[src/rtl/tia_pkg.sv]
// ============================================================================
// Module      : tia_pkg
// Description : Shared constants and ratio clamp for the TIA divider.
// Revision    : 1.0 - initial release
// ============================================================================
`default_nettype none

package tia_pkg;

    localparam int          c_default_width = 4;
    localparam int          c_default_div   = 3;
    localparam int unsigned c_min_div       = 2;

    // Ratios below two cannot form a two-phase period, so they are raised.
    function automatic int unsigned clamp_div(input int unsigned d);
        return (d < c_min_div) ? c_min_div : d;
    endfunction

endpackage

`default_nettype wire

[src/rtl/tia_phase_decode.sv]
// ============================================================================
// Module      : tia_phase_decode
// Description : Combinational decode of phase counter into phi_theta/phi1/phi2.
// Revision    : 1.0 - initial release
// ============================================================================
`default_nettype none

module tia_phase_decode #(
    parameter int WIDTH = 4
) (
    input  logic [WIDTH-1:0] count,
    input  logic [WIDTH-1:0] ratio,
    output logic             phi_theta,
    output logic             phi1,
    output logic             phi2
);

    logic [WIDTH-1:0] w_half;
    logic [WIDTH-1:0] w_phi2_start;

    // For odd ratios phi2 starts one count after phi1 ends, leaving a gap.
    assign w_half       = ratio >> 1;
    assign w_phi2_start = ratio - w_half;

    assign phi_theta = (count == '0);
    assign phi1      = (count <  w_half);
    assign phi2      = (count >= w_phi2_start);

endmodule

`default_nettype wire

[src/rtl/tia_programmable_divider.sv]
// ============================================================================
// Module      : tia_programmable_divider
// Description : Programmable two-phase clock divider with sync restart.
// Revision    : 1.0 - initial release
// ============================================================================
`default_nettype none

module tia_programmable_divider
    import tia_pkg::*;
#(
    parameter int WIDTH       = c_default_width,
    parameter int DEFAULT_DIV = c_default_div
) (
    input  logic             clk,
    input  logic             resphi0,
    input  logic [WIDTH-1:0] div,
    input  logic             div_load,
    input  logic             rsyn,
    output logic             phi_theta,
    output logic             phi1,
    output logic             phi2,
    output logic             rsyn_gated,
    output logic [WIDTH-1:0] count
);

    localparam logic [WIDTH-1:0] c_one         = WIDTH'(1);
    localparam logic [WIDTH-1:0] c_reset_ratio = WIDTH'(clamp_div(DEFAULT_DIV));

    logic [WIDTH-1:0] r_count;
    logic [WIDTH-1:0] r_active;
    logic [WIDTH-1:0] r_pending;

    logic [WIDTH-1:0] w_load_val;
    logic [WIDTH-1:0] w_pending_next;
    logic             w_wrap;

    assign w_load_val     = WIDTH'(clamp_div(32'(div)));
    // A load coinciding with a boundary or restart takes effect on that edge.
    assign w_pending_next = div_load ? w_load_val : r_pending;
    assign w_wrap         = (r_count == (r_active - c_one));

    always_ff @(posedge clk) begin
        if (resphi0) begin
            r_count   <= '0;
            r_active  <= c_reset_ratio;
            r_pending <= c_reset_ratio;
        end else begin
            r_pending <= w_pending_next;
            if (rsyn || w_wrap) begin
                r_count  <= '0;
                r_active <= w_pending_next;
            end else begin
                r_count  <= r_count + c_one;
            end
        end
    end

    tia_phase_decode #(
        .WIDTH     (WIDTH)
    ) u_phase_decode (
        .count     (r_count),
        .ratio     (r_active),
        .phi_theta (phi_theta),
        .phi1      (phi1),
        .phi2      (phi2)
    );

    assign rsyn_gated = rsyn & ~phi_theta;
    assign count      = r_count;

endmodule

`default_nettype wire

[config.mk]
export PLATFORM = ihp-sg13g2
export DESIGN_NAME = tia_programmable_divider
export DESIGN_NICKNAME = d
export VERILOG_FILES = /design/src/rtl/tia_pkg.sv /design/src/rtl/tia_phase_decode.sv /design/src/rtl/tia_programmable_divider.sv
export SDC_FILE = /design/constraint.sdc
export NUM_CORES = 1
export LEC_CHECK = 0
export BUFFER_PORTS_ARGS = -buffer_cell sg13g2_buf_2
export CAP_MARGIN = 10
export CORE_AREA = 18 18 81 84
export CTS_CLUSTER_DIAMETER = 30
export CTS_CLUSTER_SIZE = 5
export DETAILED_ROUTE_END_ITERATION = 10
export DIE_AREA = 0 0 99 102
export HOLD_SLACK_MARGIN = 0.08
export MAX_ROUTING_LAYER = Metal4
export PLACE_DENSITY = 0.62
export SYNTH_ARGS = -nofsm -noshare
export SYNTH_HDL_FRONTEND = slang
export SYNTH_SLANG_ARGS = --single-unit
[constraint.sdc]
create_clock -name clk -period 1.3 [get_ports clk]
set_input_delay 0.13 -clock clk [delete_from_list [all_inputs] [get_ports clk]]
set_output_delay 0.13 -clock clk [all_outputs]
set_load 0.01 [all_outputs]
==> results of run 1 <==
per-layer routing:
metal | global-route usage, % | part of all wire [%] | vias to the layer above
Metal3 | 4.98 | 38 | 12
Metal4 | 0 | 1.7 | 0
Metal1 | - | - | 368
Metal2 | 9.40 | 60 | 253
Metal5 | - | 0 | -
cell type report:
| class | count | share of cell area [%] |
|---|---|---|
| clock buffers | 3 | 1.69 |
| inverters | 5 | 1.69 |
| multi-input cells | 68 | 44.0 |
| flip-flops and latches | 12 | 36.8 |
| tie cells | 12 | 5.42 |
| repair buffers | 19 | 10.4 |
cell usage in the layout, fill, tap and decap left out:
cell type	n
a21oi_2	2
and2_1	2
buf_1	3
nand2_1	6
nor2_1	6
a21oi_1	6
o21ai_1	4
xor2_1	3
nand3_1	3
tiehi	12
a221oi_1	4
dfrbpq_2	2
mux2_1	2
nand2b_1	8
or2_1	3
nor2b_1	4
or2_2	1
inv_1	5
nand3b_1	1
buf_2	19
dfrbpq_1	10
a21o_1	3
nor4_1	6
xnor2_1	3
a22oi_1	1
how the worst max path moves through the flow:
stage               depth (start not counted)  slack (ns)          end
floorplan                                   6        0.29  r_active[0]
global placement                            7        0.24         phi2
detailed placement                          7        0.23         phi2
CTS                                         7        0.01         phi2
global route                                7       0.002         phi2
finish                                      7        0.09         phi2
flip-flops by register name, summed over array words and instances, names as in the netlist:
| signal | flops |
|---|---|
| r_pending | 4 |
| count | 4 |
| r_active | 4 |
stage by stage:
stage	worst slack [ns]	util, %
2_1_floorplan	0.291	-
3_3_place_gp	0.242	39.1
3_5_place_dp	0.228	39.1
4_1_cts	0.0104	39.8
5_1_grt	0.00240	40.1
6_report	0.0944	40.1
logic make-up (layout without fill, tap and decap cells):
logic type	count (synthesis)	in the layout
AOI/OAI and AO/OA	20	20
xor gates and xnor gates	6	6
other	1	12
buffers and inverters	8	27
DFF	12	12
muxes	2	2
and+or+nand+nor	40	40
power breakdown:
group / internal (uW) / switching, uW
combinational: 93.8 / 101
sequential: 530 / 29.2
clock: 46.4 / 78.4
==> results_dict.tcl, run 1 <==
set metrics [dict create \
    status "finished, final reports clean" \
    min-delay-start "rsyn" \
    synth_simple_gate_area_share_pct 25.7 \
    ctsLongestPathBuffers 2 \
    path_buf_inv 2 \
    power_leakage_uw 0.153 \
    ctsHoldBuffers 0 \
    vias 633 \
    min_delay_path_depth 2 \
    final_area_sq_um 1610 \
    wirelength_um 2420 \
    hold_end "count[2]" \
    metal2_length_um 1460 \
    initial_core_util_pct 34.7 \
    area_growth_pct 15.5 \
    cp-end-kind "output pin" \
    nWellTaps 0 \
    nFillCells 270 \
    hp-class "input port to flip-flop" \
    wl_metal3_um 921 \
    slew_viol_final 0 \
    crit_arrival_ns 1.08 \
    postSynthCellCount 89 \
    seqCellArea_sq_um 591 \
    path_delay_family "compound AO/OA/AOI/OAI gates" \
    wl_metal4_um 41 \
    cts.repair.resized 0 \
    rsz0062_at_grt "false" \
    worst_setup_path_start_kind "flip-flop" \
    postCtsSetupRepairBufs 0 \
    gp_congestion 0.533 \
    total_power_uw 880 \
    multi_input_area_sq_um 708 \
    syn_area_sq_um 1390 \
    track_usage_pct 4.81 \
    ir_worst_vdd_mv 3.20 \
    fin_cells 119 \
    synth_xor_xnor_area_share_pct 6.26 \
    cellPowerDensity_nw_per_um2 547 \
    finClkSkew_ns 0.00630 \
    cts_tree "done" \
    antenna_left 0 \
    timing.hold.ws_ns 0.142 \
    rows 17 \
    ys_seq_area_share_pct 42.2 \
    clockRootBuffer "buf_2" \
    port_buffers 15 \
    worstPathCellList "buf_2, nor2b_1, a221oi_1, a21oi_2, o21ai_1, a21o_1, buf_2" \
    yosys.cell_count.top_type "dfrbpq_1" \
    tns_ns 0 \
    synth.area.top_cells "dfrbpq_1 42%, nand2b_1 5.2%, nor4_1 4.7%, a21oi_1 4.6%, a221oi_1 4.2%" \
    dp_hpwl_um 1960 \
    max_slew_margin_pct 92.6 \
    fmax_mhz 829 \
    synth_comb_area_leader "simple AND/OR/NAND/NOR gates" \
    drtIter0Drc 46 \
    cp_max_fo 8 \
    grt_pass1_wl_um 3890 \
    synth_top_area_share_pct 42.2 \
    antenna_found_initial 0 \
    ff2ff_setup_slack_ns 0.21 \
    drive_gt1_share_pct 20.2 \
    synth_top_area_cell "dfrbpq_1" \
    path_clk_slew_ns 0.08 \
    cpMostUsedCell "buf_2" \
    drv_cap 0 \
    yosysUniqueCellTypes 25 \
    grt_pass1_vias 646 \
    worst_pin_slew_ns 0.186 \
    n_antenna_cell 0 \
    ys_warn_count 1 \
    htree_levels 1 \
    place_area_sq_um 1570 \
    dp_cells 116 \
    fin_crit_sh_pct 92.7 \
    wire_per_inst_um 20.3 \
    drv_fanout 0 \
    ys_ff_latch 12 \
    synth-main-ff-cell "dfrbpq_1" \
    slowest_stage "dfrbpq_2" \
    die_area_sq_um 10100 \
    grt_overflow 0 \
    cp.required_ns 1.17 \
    hold_viol_final 0 \
    core_area_sq_um 4010 \
    synth.top_cells.by_count "12 x dfrbpq_1, 8 x nand2b_1, 7 x a21oi_1" \
    period_minus_slack_ns 1.21 \
    synth_area_per_cell_sq_um 15.6 \
    synth_mux_area_share_pct 2.61 \
    nets 129 \
    chipHeight_um 102 \
    r2r_end "r_active[1]" \
    critPathKind "flip-flop to output pin" \
    grt_max_degree 9 \
    clk_latency_ns 0.17 \
    fp.dieW_um 99 \
    drt-pass1-iter-count 4 \
    startpoint "count[0]" \
    viasPerCell 5.32 \
    r2r_start "r_active[2]" \
    reg2reg_depth 5 \
    io-pin-count 16 \
    cts_buffers 3 \
    synth_compound_area_share_pct 15.9 \
    setup_viol 0 \
    critical_path.max_stage_delay_ns 0.25 \
    drc 0 \
    cts_num_sinks 12 \
]
(Power assumes the default switching activity.)
==> run 2: changes to the inputs <==
Settings changed: ABC_AREA set to 1, CORE_AREA 18 18 81 84 to unset, CORE_UTILIZATION set to 35, DIE_AREA 0 0 99 102 to unset.
==> run 2 against run 1 <==
Net effect:
- die area is 6.6% lower
- flip-flop and latch count is the same
- combinational power is 17% lower
- register-to-register slack got worse by 0.04 ns
- global-route usage increased by 0.12 points
- critical path type is now flip-flop to flip-flop
==> results_dict.tcl, run 2 <==
set metrics [dict create \
    status "finished, final reports clean" \
    grt_pass1_vias 666 \
    yosys.cell_count.top_type "nor2_1" \
    cellPowerDensity_nw_per_um2 520 \
    die_area_sq_um 9430 \
    cp.required_ns 1.35 \
    grt_overflow 0 \
    cp_max_fo 6 \
    tns_ns 0 \
    mostFrequentLayoutCell "nor2_1" \
    slew_viol_final 0 \
    drive_gt1_share_pct 22.3 \
    hold_viol_final 0 \
    path_clk_slew_ns 0.06 \
    grt_max_degree 9 \
    clk_latency_ns 0.16 \
    ys_ff_latch 12 \
    postSynthCellCount 101 \
    io-pin-count 16 \
    synth_top_area_share_pct 43.6 \
    initial_core_util_pct 36.3 \
    antenna_left 0 \
    nets 140 \
    worst_setup_path_start_kind "flip-flop" \
    cts_tree "done" \
    place_area_sq_um 1540 \
    wire_per_inst_um 17.2 \
    chipHeight_um 97.1 \
    n_antenna_cell 0 \
    htree_levels 1 \
    ctsHoldBuffers 0 \
    viasPerCell 4.88 \
    gp_congestion 0.556 \
    syn_area_sq_um 1350 \
    cp-end-kind "flip-flop" \
    drv_cap 0 \
    rsz0062_at_grt "false" \
    max_slew_margin_pct 90.1 \
    track_usage_pct 4.93 \
    hp-class "input port to flip-flop" \
    wl_metal3_um 853 \
    cts_num_sinks 12 \
    layout_common_cells "19 x nor2_1, 18 x buf_2, 16 x inv_1" \
    wl_metal4_um 11 \
    drt-pass1-iter-count 4 \
    worst_pin_slew_ns 0.249 \
    ctsLongestPathBuffers 2 \
    wirelength_um 2240 \
    area_growth_pct 17.3 \
    vias 634 \
    finClkSkew_ns 0.00173 \
    nWellTaps 0 \
    synth_area_per_cell_sq_um 13.4 \
    fp.dieW_um 97.1 \
    crit_arrival_ns 1.18 \
    antenna_found_initial 0 \
    drtIter0Drc 25 \
    power_leakage_uw 0.135 \
    critPathKind "flip-flop to flip-flop" \
    drc 0 \
    final_area_sq_um 1580 \
    synth_top_area_cell "dfrbpq_1" \
    clockRootBuffer "buf_2" \
    grt_pass1_wl_um 3740 \
    ys_seq_area_share_pct 43.6 \
    fmax_mhz 887 \
    ir_worst_vdd_mv 6.38 \
    period_minus_slack_ns 1.13 \
    cts_buffers 3 \
    drv_fanout 0 \
    synth.area.top_cells "dfrbpq_1 44%, nor2_1 10%, nand2_1 8.1%, inv_1 6.5%, nand2_2 4.8%" \
    port_buffers 15 \
    ys_warn_count 1 \
    synth-main-ff-cell "dfrbpq_1" \
    core_area_sq_um 3720 \
    rows 16 \
    synth.top_cells.by_count "19 x nor2_1, 16 x inv_1, 15 x nand2_1" \
    fin_crit_sh_pct 86.8 \
    dp_hpwl_um 1850 \
    metal2_length_um 1370 \
    setup_viol 0 \
    yosysUniqueCellTypes 20 \
]
run 2: changes by cell type after synthesis, sizes merged, moves of 3 or more:
cell and delta:
or2 -4, nor2 +14, nand2b -6, nor4 -5, nor2b -4, inv +12, nand2 +15, a221oi -4
nor3 +3
run 2: worst paths after layout:
check / from / endpoint / slack [ns] / cells past startpoint
hold reg to reg: r_pending[3] / r_pending[3] / 0.32 / 2
hold / removal: resphi0 / r_pending[3] / 0.10 / 2
setup / recovery: r_active[0] / r_active[2] / 0.17 / 9
setup reg to reg: r_active[0] / r_active[2] / 0.17 / 9
run 2: report_power, final:
group	internal [uW]	switching [uW]
clock network	46.1	69.4
logic	69.8	91.2
registers	524	23.6
run 2: repair_timing:
action / 4_1_cts / 5_1_grt
setup buffers: 0 / 1
endpoints found under the setup margin: 0 / 5
gates resized for setup: 0 / 0
run 2: metal layers:
metal	track usage [%]	vias up	part of all wire (%)
Metal5	-	-	0
Metal4	0	0	0.49
Metal3	4.83	6	38
Metal1	-	370	-
Metal2	9.99	258	61
run 2: final cells by class:
type	instances	area (sq um)
Timing Repair Buffer	16	151
Tie cell	12	87.1
Sequential cell	12	588
Multi-Input combinational cell	70	637
Fill cell	257	2130
Clock buffer	3	27.2
Inverter	17	94.3
run 2: kinds of logic (layout without fill, tap and decap cells):
group,Yosys count,count (layout),synth area share (%)
DFF,12,12,43.6
xor gates and xnor gates,5,5,5.38
and+or+nand+nor,51,51,31.9
AOI/OAI and AO/OA,14,14,9.94
other,1,12,0.538
buffers and inverters,18,36,8.74
run 2: worst max-delay path, stage by stage, from the launching register on:
cell and delay [ns]:
dfrbpq_1 0.23, nor2_2 0.10, nand2_2 0.08, nand2_1 0.05
nand2_1 0.05, nor2_1 0.06, nand3_1 0.11, nand3_1 0.12
buf_4 0.14, a21oi_1 0.07
run 2: through the flow:
step	hold slack (ns)	instances	util (%)	setup WS, ns	total power (uW)
after detailed placement	0.283	126	41.5	0.109	715
after CTS	0.100	129	42.2	0.0868	826
final	0.101	130	42.6	0.172	824
after global routing	0.0981	130	42.6	0.0349	870
after floorplan	0.197	112	-	0.379	669
after global placement	0.278	126	41.5	0.170	713
==> run 3: changes to the inputs <==
Settings changed: SYNTH_HIERARCHICAL set to 1.
==> run 3 against run 2 <==
Net effect:
- via count is 5.5% lower
- critical path depth stayed put
- utilization is 0.15 points higher
- first-iteration DRC count is 28% lower
- largest power group unchanged
==> results_dict.tcl, run 3 <==
set metrics [dict create \
    wirelength_um 2150 \
    critPathKind "flip-flop to flip-flop" \
    mostFrequentLayoutCell "buf_2" \
    viasPerCell 4.75 \
    switchingPower_uw 166 \
    cellPowerDensity_nw_per_um2 496 \
    rsz0062_at_grt "false" \
    io-pin-count 16 \
    wire_per_inst_um 17.1 \
    setup_viol 0 \
    synth_area_per_cell_sq_um 14.2 \
    cpMostUsedCell "nand2_2" \
    synth_top_area_cell "dfrbpq_1" \
    core_area_sq_um 3720 \
    nFillCells 255 \
    drt-pass1-iter-count 4 \
    ys_seq_area_share_pct 43.6 \
    r2r_end "r_active[0]" \
    drv_fanout 0 \
    worstPathCellList "nor2b_2, nor2b_1, nor2_1, nor2_1, nand2_2, nand3_1, buf_1, nand2_2, nand2_2" \
    yosysUniqueCellTypes 22 \
    critical_path.max_stage_delay_ns 0.27 \
    drc 0 \
    min-delay-start "resphi0" \
    worst_pin_slew_ns 0.223 \
    ff2ff_setup_slack_ns 0.18 \
    switching_share_pct 21.0 \
    area_growth_pct 17.9 \
    crit_arrival_ns 1.18 \
    slowest_stage "dfrbpq_1" \
    cts_tree "done" \
    seq_power_share_pct 68.0 \
    die_area_sq_um 9420 \
    gp_congestion 0.558 \
    synth_top_area_share_pct 43.6 \
    worst_setup_path_start_kind "flip-flop" \
    power_leakage_uw 0.136 \
    fin_util_pct 42.8 \
    nets 136 \
    synth.top_cells.by_count "17 x nor2_1, 12 x dfrbpq_1, 12 x inv_1" \
    vias 599 \
    status "finished, final reports clean" \
    grt_max_degree 9 \
    cts_num_sinks 12 \
    reg2reg_depth 9 \
    comb_power_share_pct 16.1 \
    synth-main-ff-cell "dfrbpq_1" \
    path_buf_inv 1 \
    syn_area_sq_um 1350 \
    grt_pass1_wl_um 3700 \
    grt_overflow 0 \
    ctsHoldBuffers 0 \
    p_int_uw 622 \
    fin_crit_sh_pct 86.4 \
    path_delay_family "simple AND/OR/NAND/NOR gates" \
    hold_viol_final 0 \
    tns_ns 0 \
    ys_warn_count 4 \
    dp_hpwl_um 1750 \
    clockRootBuffer "buf_2" \
    cp-end-kind "flip-flop" \
    period_minus_slack_ns 1.12 \
    slew_viol_final 0 \
    grt_pass1_vias 628 \
    cp.required_ns 1.36 \
    cts_buffers 3 \
    track_usage_pct 4.96 \
    postSynthCellCount 95 \
    r2r_start "r_active[0]" \
    hp-class "input port to flip-flop" \
    cts.repair.resized 0 \
    layout_common_cells "18 x buf_2, 17 x nor2_1, 12 x inv_1, 12 x dfrbpq_1, 12 x tiehi" \
    chipHeight_um 97.1 \
    drtIter0Drc 18 \
    finClkSkew_ns 0.00584 \
    initial_core_util_pct 36.3 \
    rows 16 \
    min_delay_path_depth 2 \
    ir_worst_vdd_mv 3.63 \
    max_slew_margin_pct 91.1 \
    postCtsSetupRepairBufs 0 \
    drv_cap 0 \
    path_clk_slew_ns 0.07 \
    antenna_left 0 \
    n_antenna_cell 0 \
    hold_end "r_pending[2]" \
    fmax_mhz 890 \
    clk_latency_ns 0.17 \
    total_power_uw 788 \
    drive_gt1_share_pct 28.6 \
    fp.dieW_um 97.1 \
    port_buffers 15 \
    nWellTaps 0 \
    synth.area.top_cells "dfrbpq_1 44%, nor2_1 9.2%, nand2_2 6.5%, xnor2_1 6.5%, nand2_1 5.4%" \
    ctsLongestPathBuffers 2 \
    antenna_found_initial 0 \
    pwr-share-clk_pct 15.9 \
    htree_levels 1 \
    ys_ff_latch 12 \
    cp_max_fo 8 \
    yosys.cell_count.top_type "nor2_1" \
]
-- run 3: stage by stage --
| step | worst slack (ns) | area (sq um) | std cells | hold slack, ns |
|---|---|---|---|---|
| final | 0.176 | 1590 | 126 | 0.116 |
| after global routing | 0.0235 | 1590 | 126 | 0.111 |
| after CTS | 0.159 | 1590 | 126 | 0.112 |
| after detailed placement | 0.178 | 1560 | 123 | 0.294 |
| after global placement | 0.200 | 1560 | 123 | 0.287 |
| after floorplan | 0.346 | 1430 | 106 | 0.197 |
-- run 3: how the worst max path moves through the flow --
stage / startpoint / to / slack, ns / depth (start not counted)
2_1_floorplan: count[1] / r_active[0] / 0.35 / 9
3_3_place_gp: r_active[0] / r_active[3] / 0.20 / 8
3_5_place_dp: r_active[0] / r_active[3] / 0.18 / 8
4_1_cts: r_active[0] / r_active[3] / 0.16 / 8
5_1_grt: r_active[0] / r_active[3] / 0.02 / 8
6_report: r_active[0] / r_active[0] / 0.18 / 9
-- run 3: logic make-up (layout without fill, tap and decap cells) --
logic type	after synthesis	after routing	share of synthesized area, %
buffers and inverters	15	35	7.94
AND/OR/NAND/NOR	54	54	36.3
XOR/XNOR	7	7	7.54
flip-flops	12	12	43.6
other	1	12	0.538
AO/OA/AOI/OAI	6	6	4.04
-- run 3: cell type report --
type	count	area [sq um]	area share [%]
Tie cell	12	87.1	5.48
Sequential cell	12	588	37.0
Multi-Input combinational cell	67	646	40.6
Clock buffer	3	27.2	1.71
Inverter	14	83.5	5.25
Timing Repair Buffer	18	158	9.93
-- run 3: power by group through the flow --
stage | Combinational [uW] | Clock (uW) | Sequential (uW)
global placement | 127 | 0 | 545
global route | 146 | 141 | 538
finish | 127 | 125 | 536
detailed placement | 128 | 0 | 546
CTS | 128 | 128 | 536
floorplan | 93.1 | 0 | 544
-- run 3: per-layer routing --
metal | vias to the layer above | wire (um) | share of wire (%) | global-route usage [%]
Metal5 | - | 0 | 0 | -
Metal4 | 0 | 19 | 0.88 | 0
Metal3 | 4 | 788 | 37 | 4.75
Metal2 | 250 | 1340 | 62 | 10.2
Metal1 | 345 | - | - | -
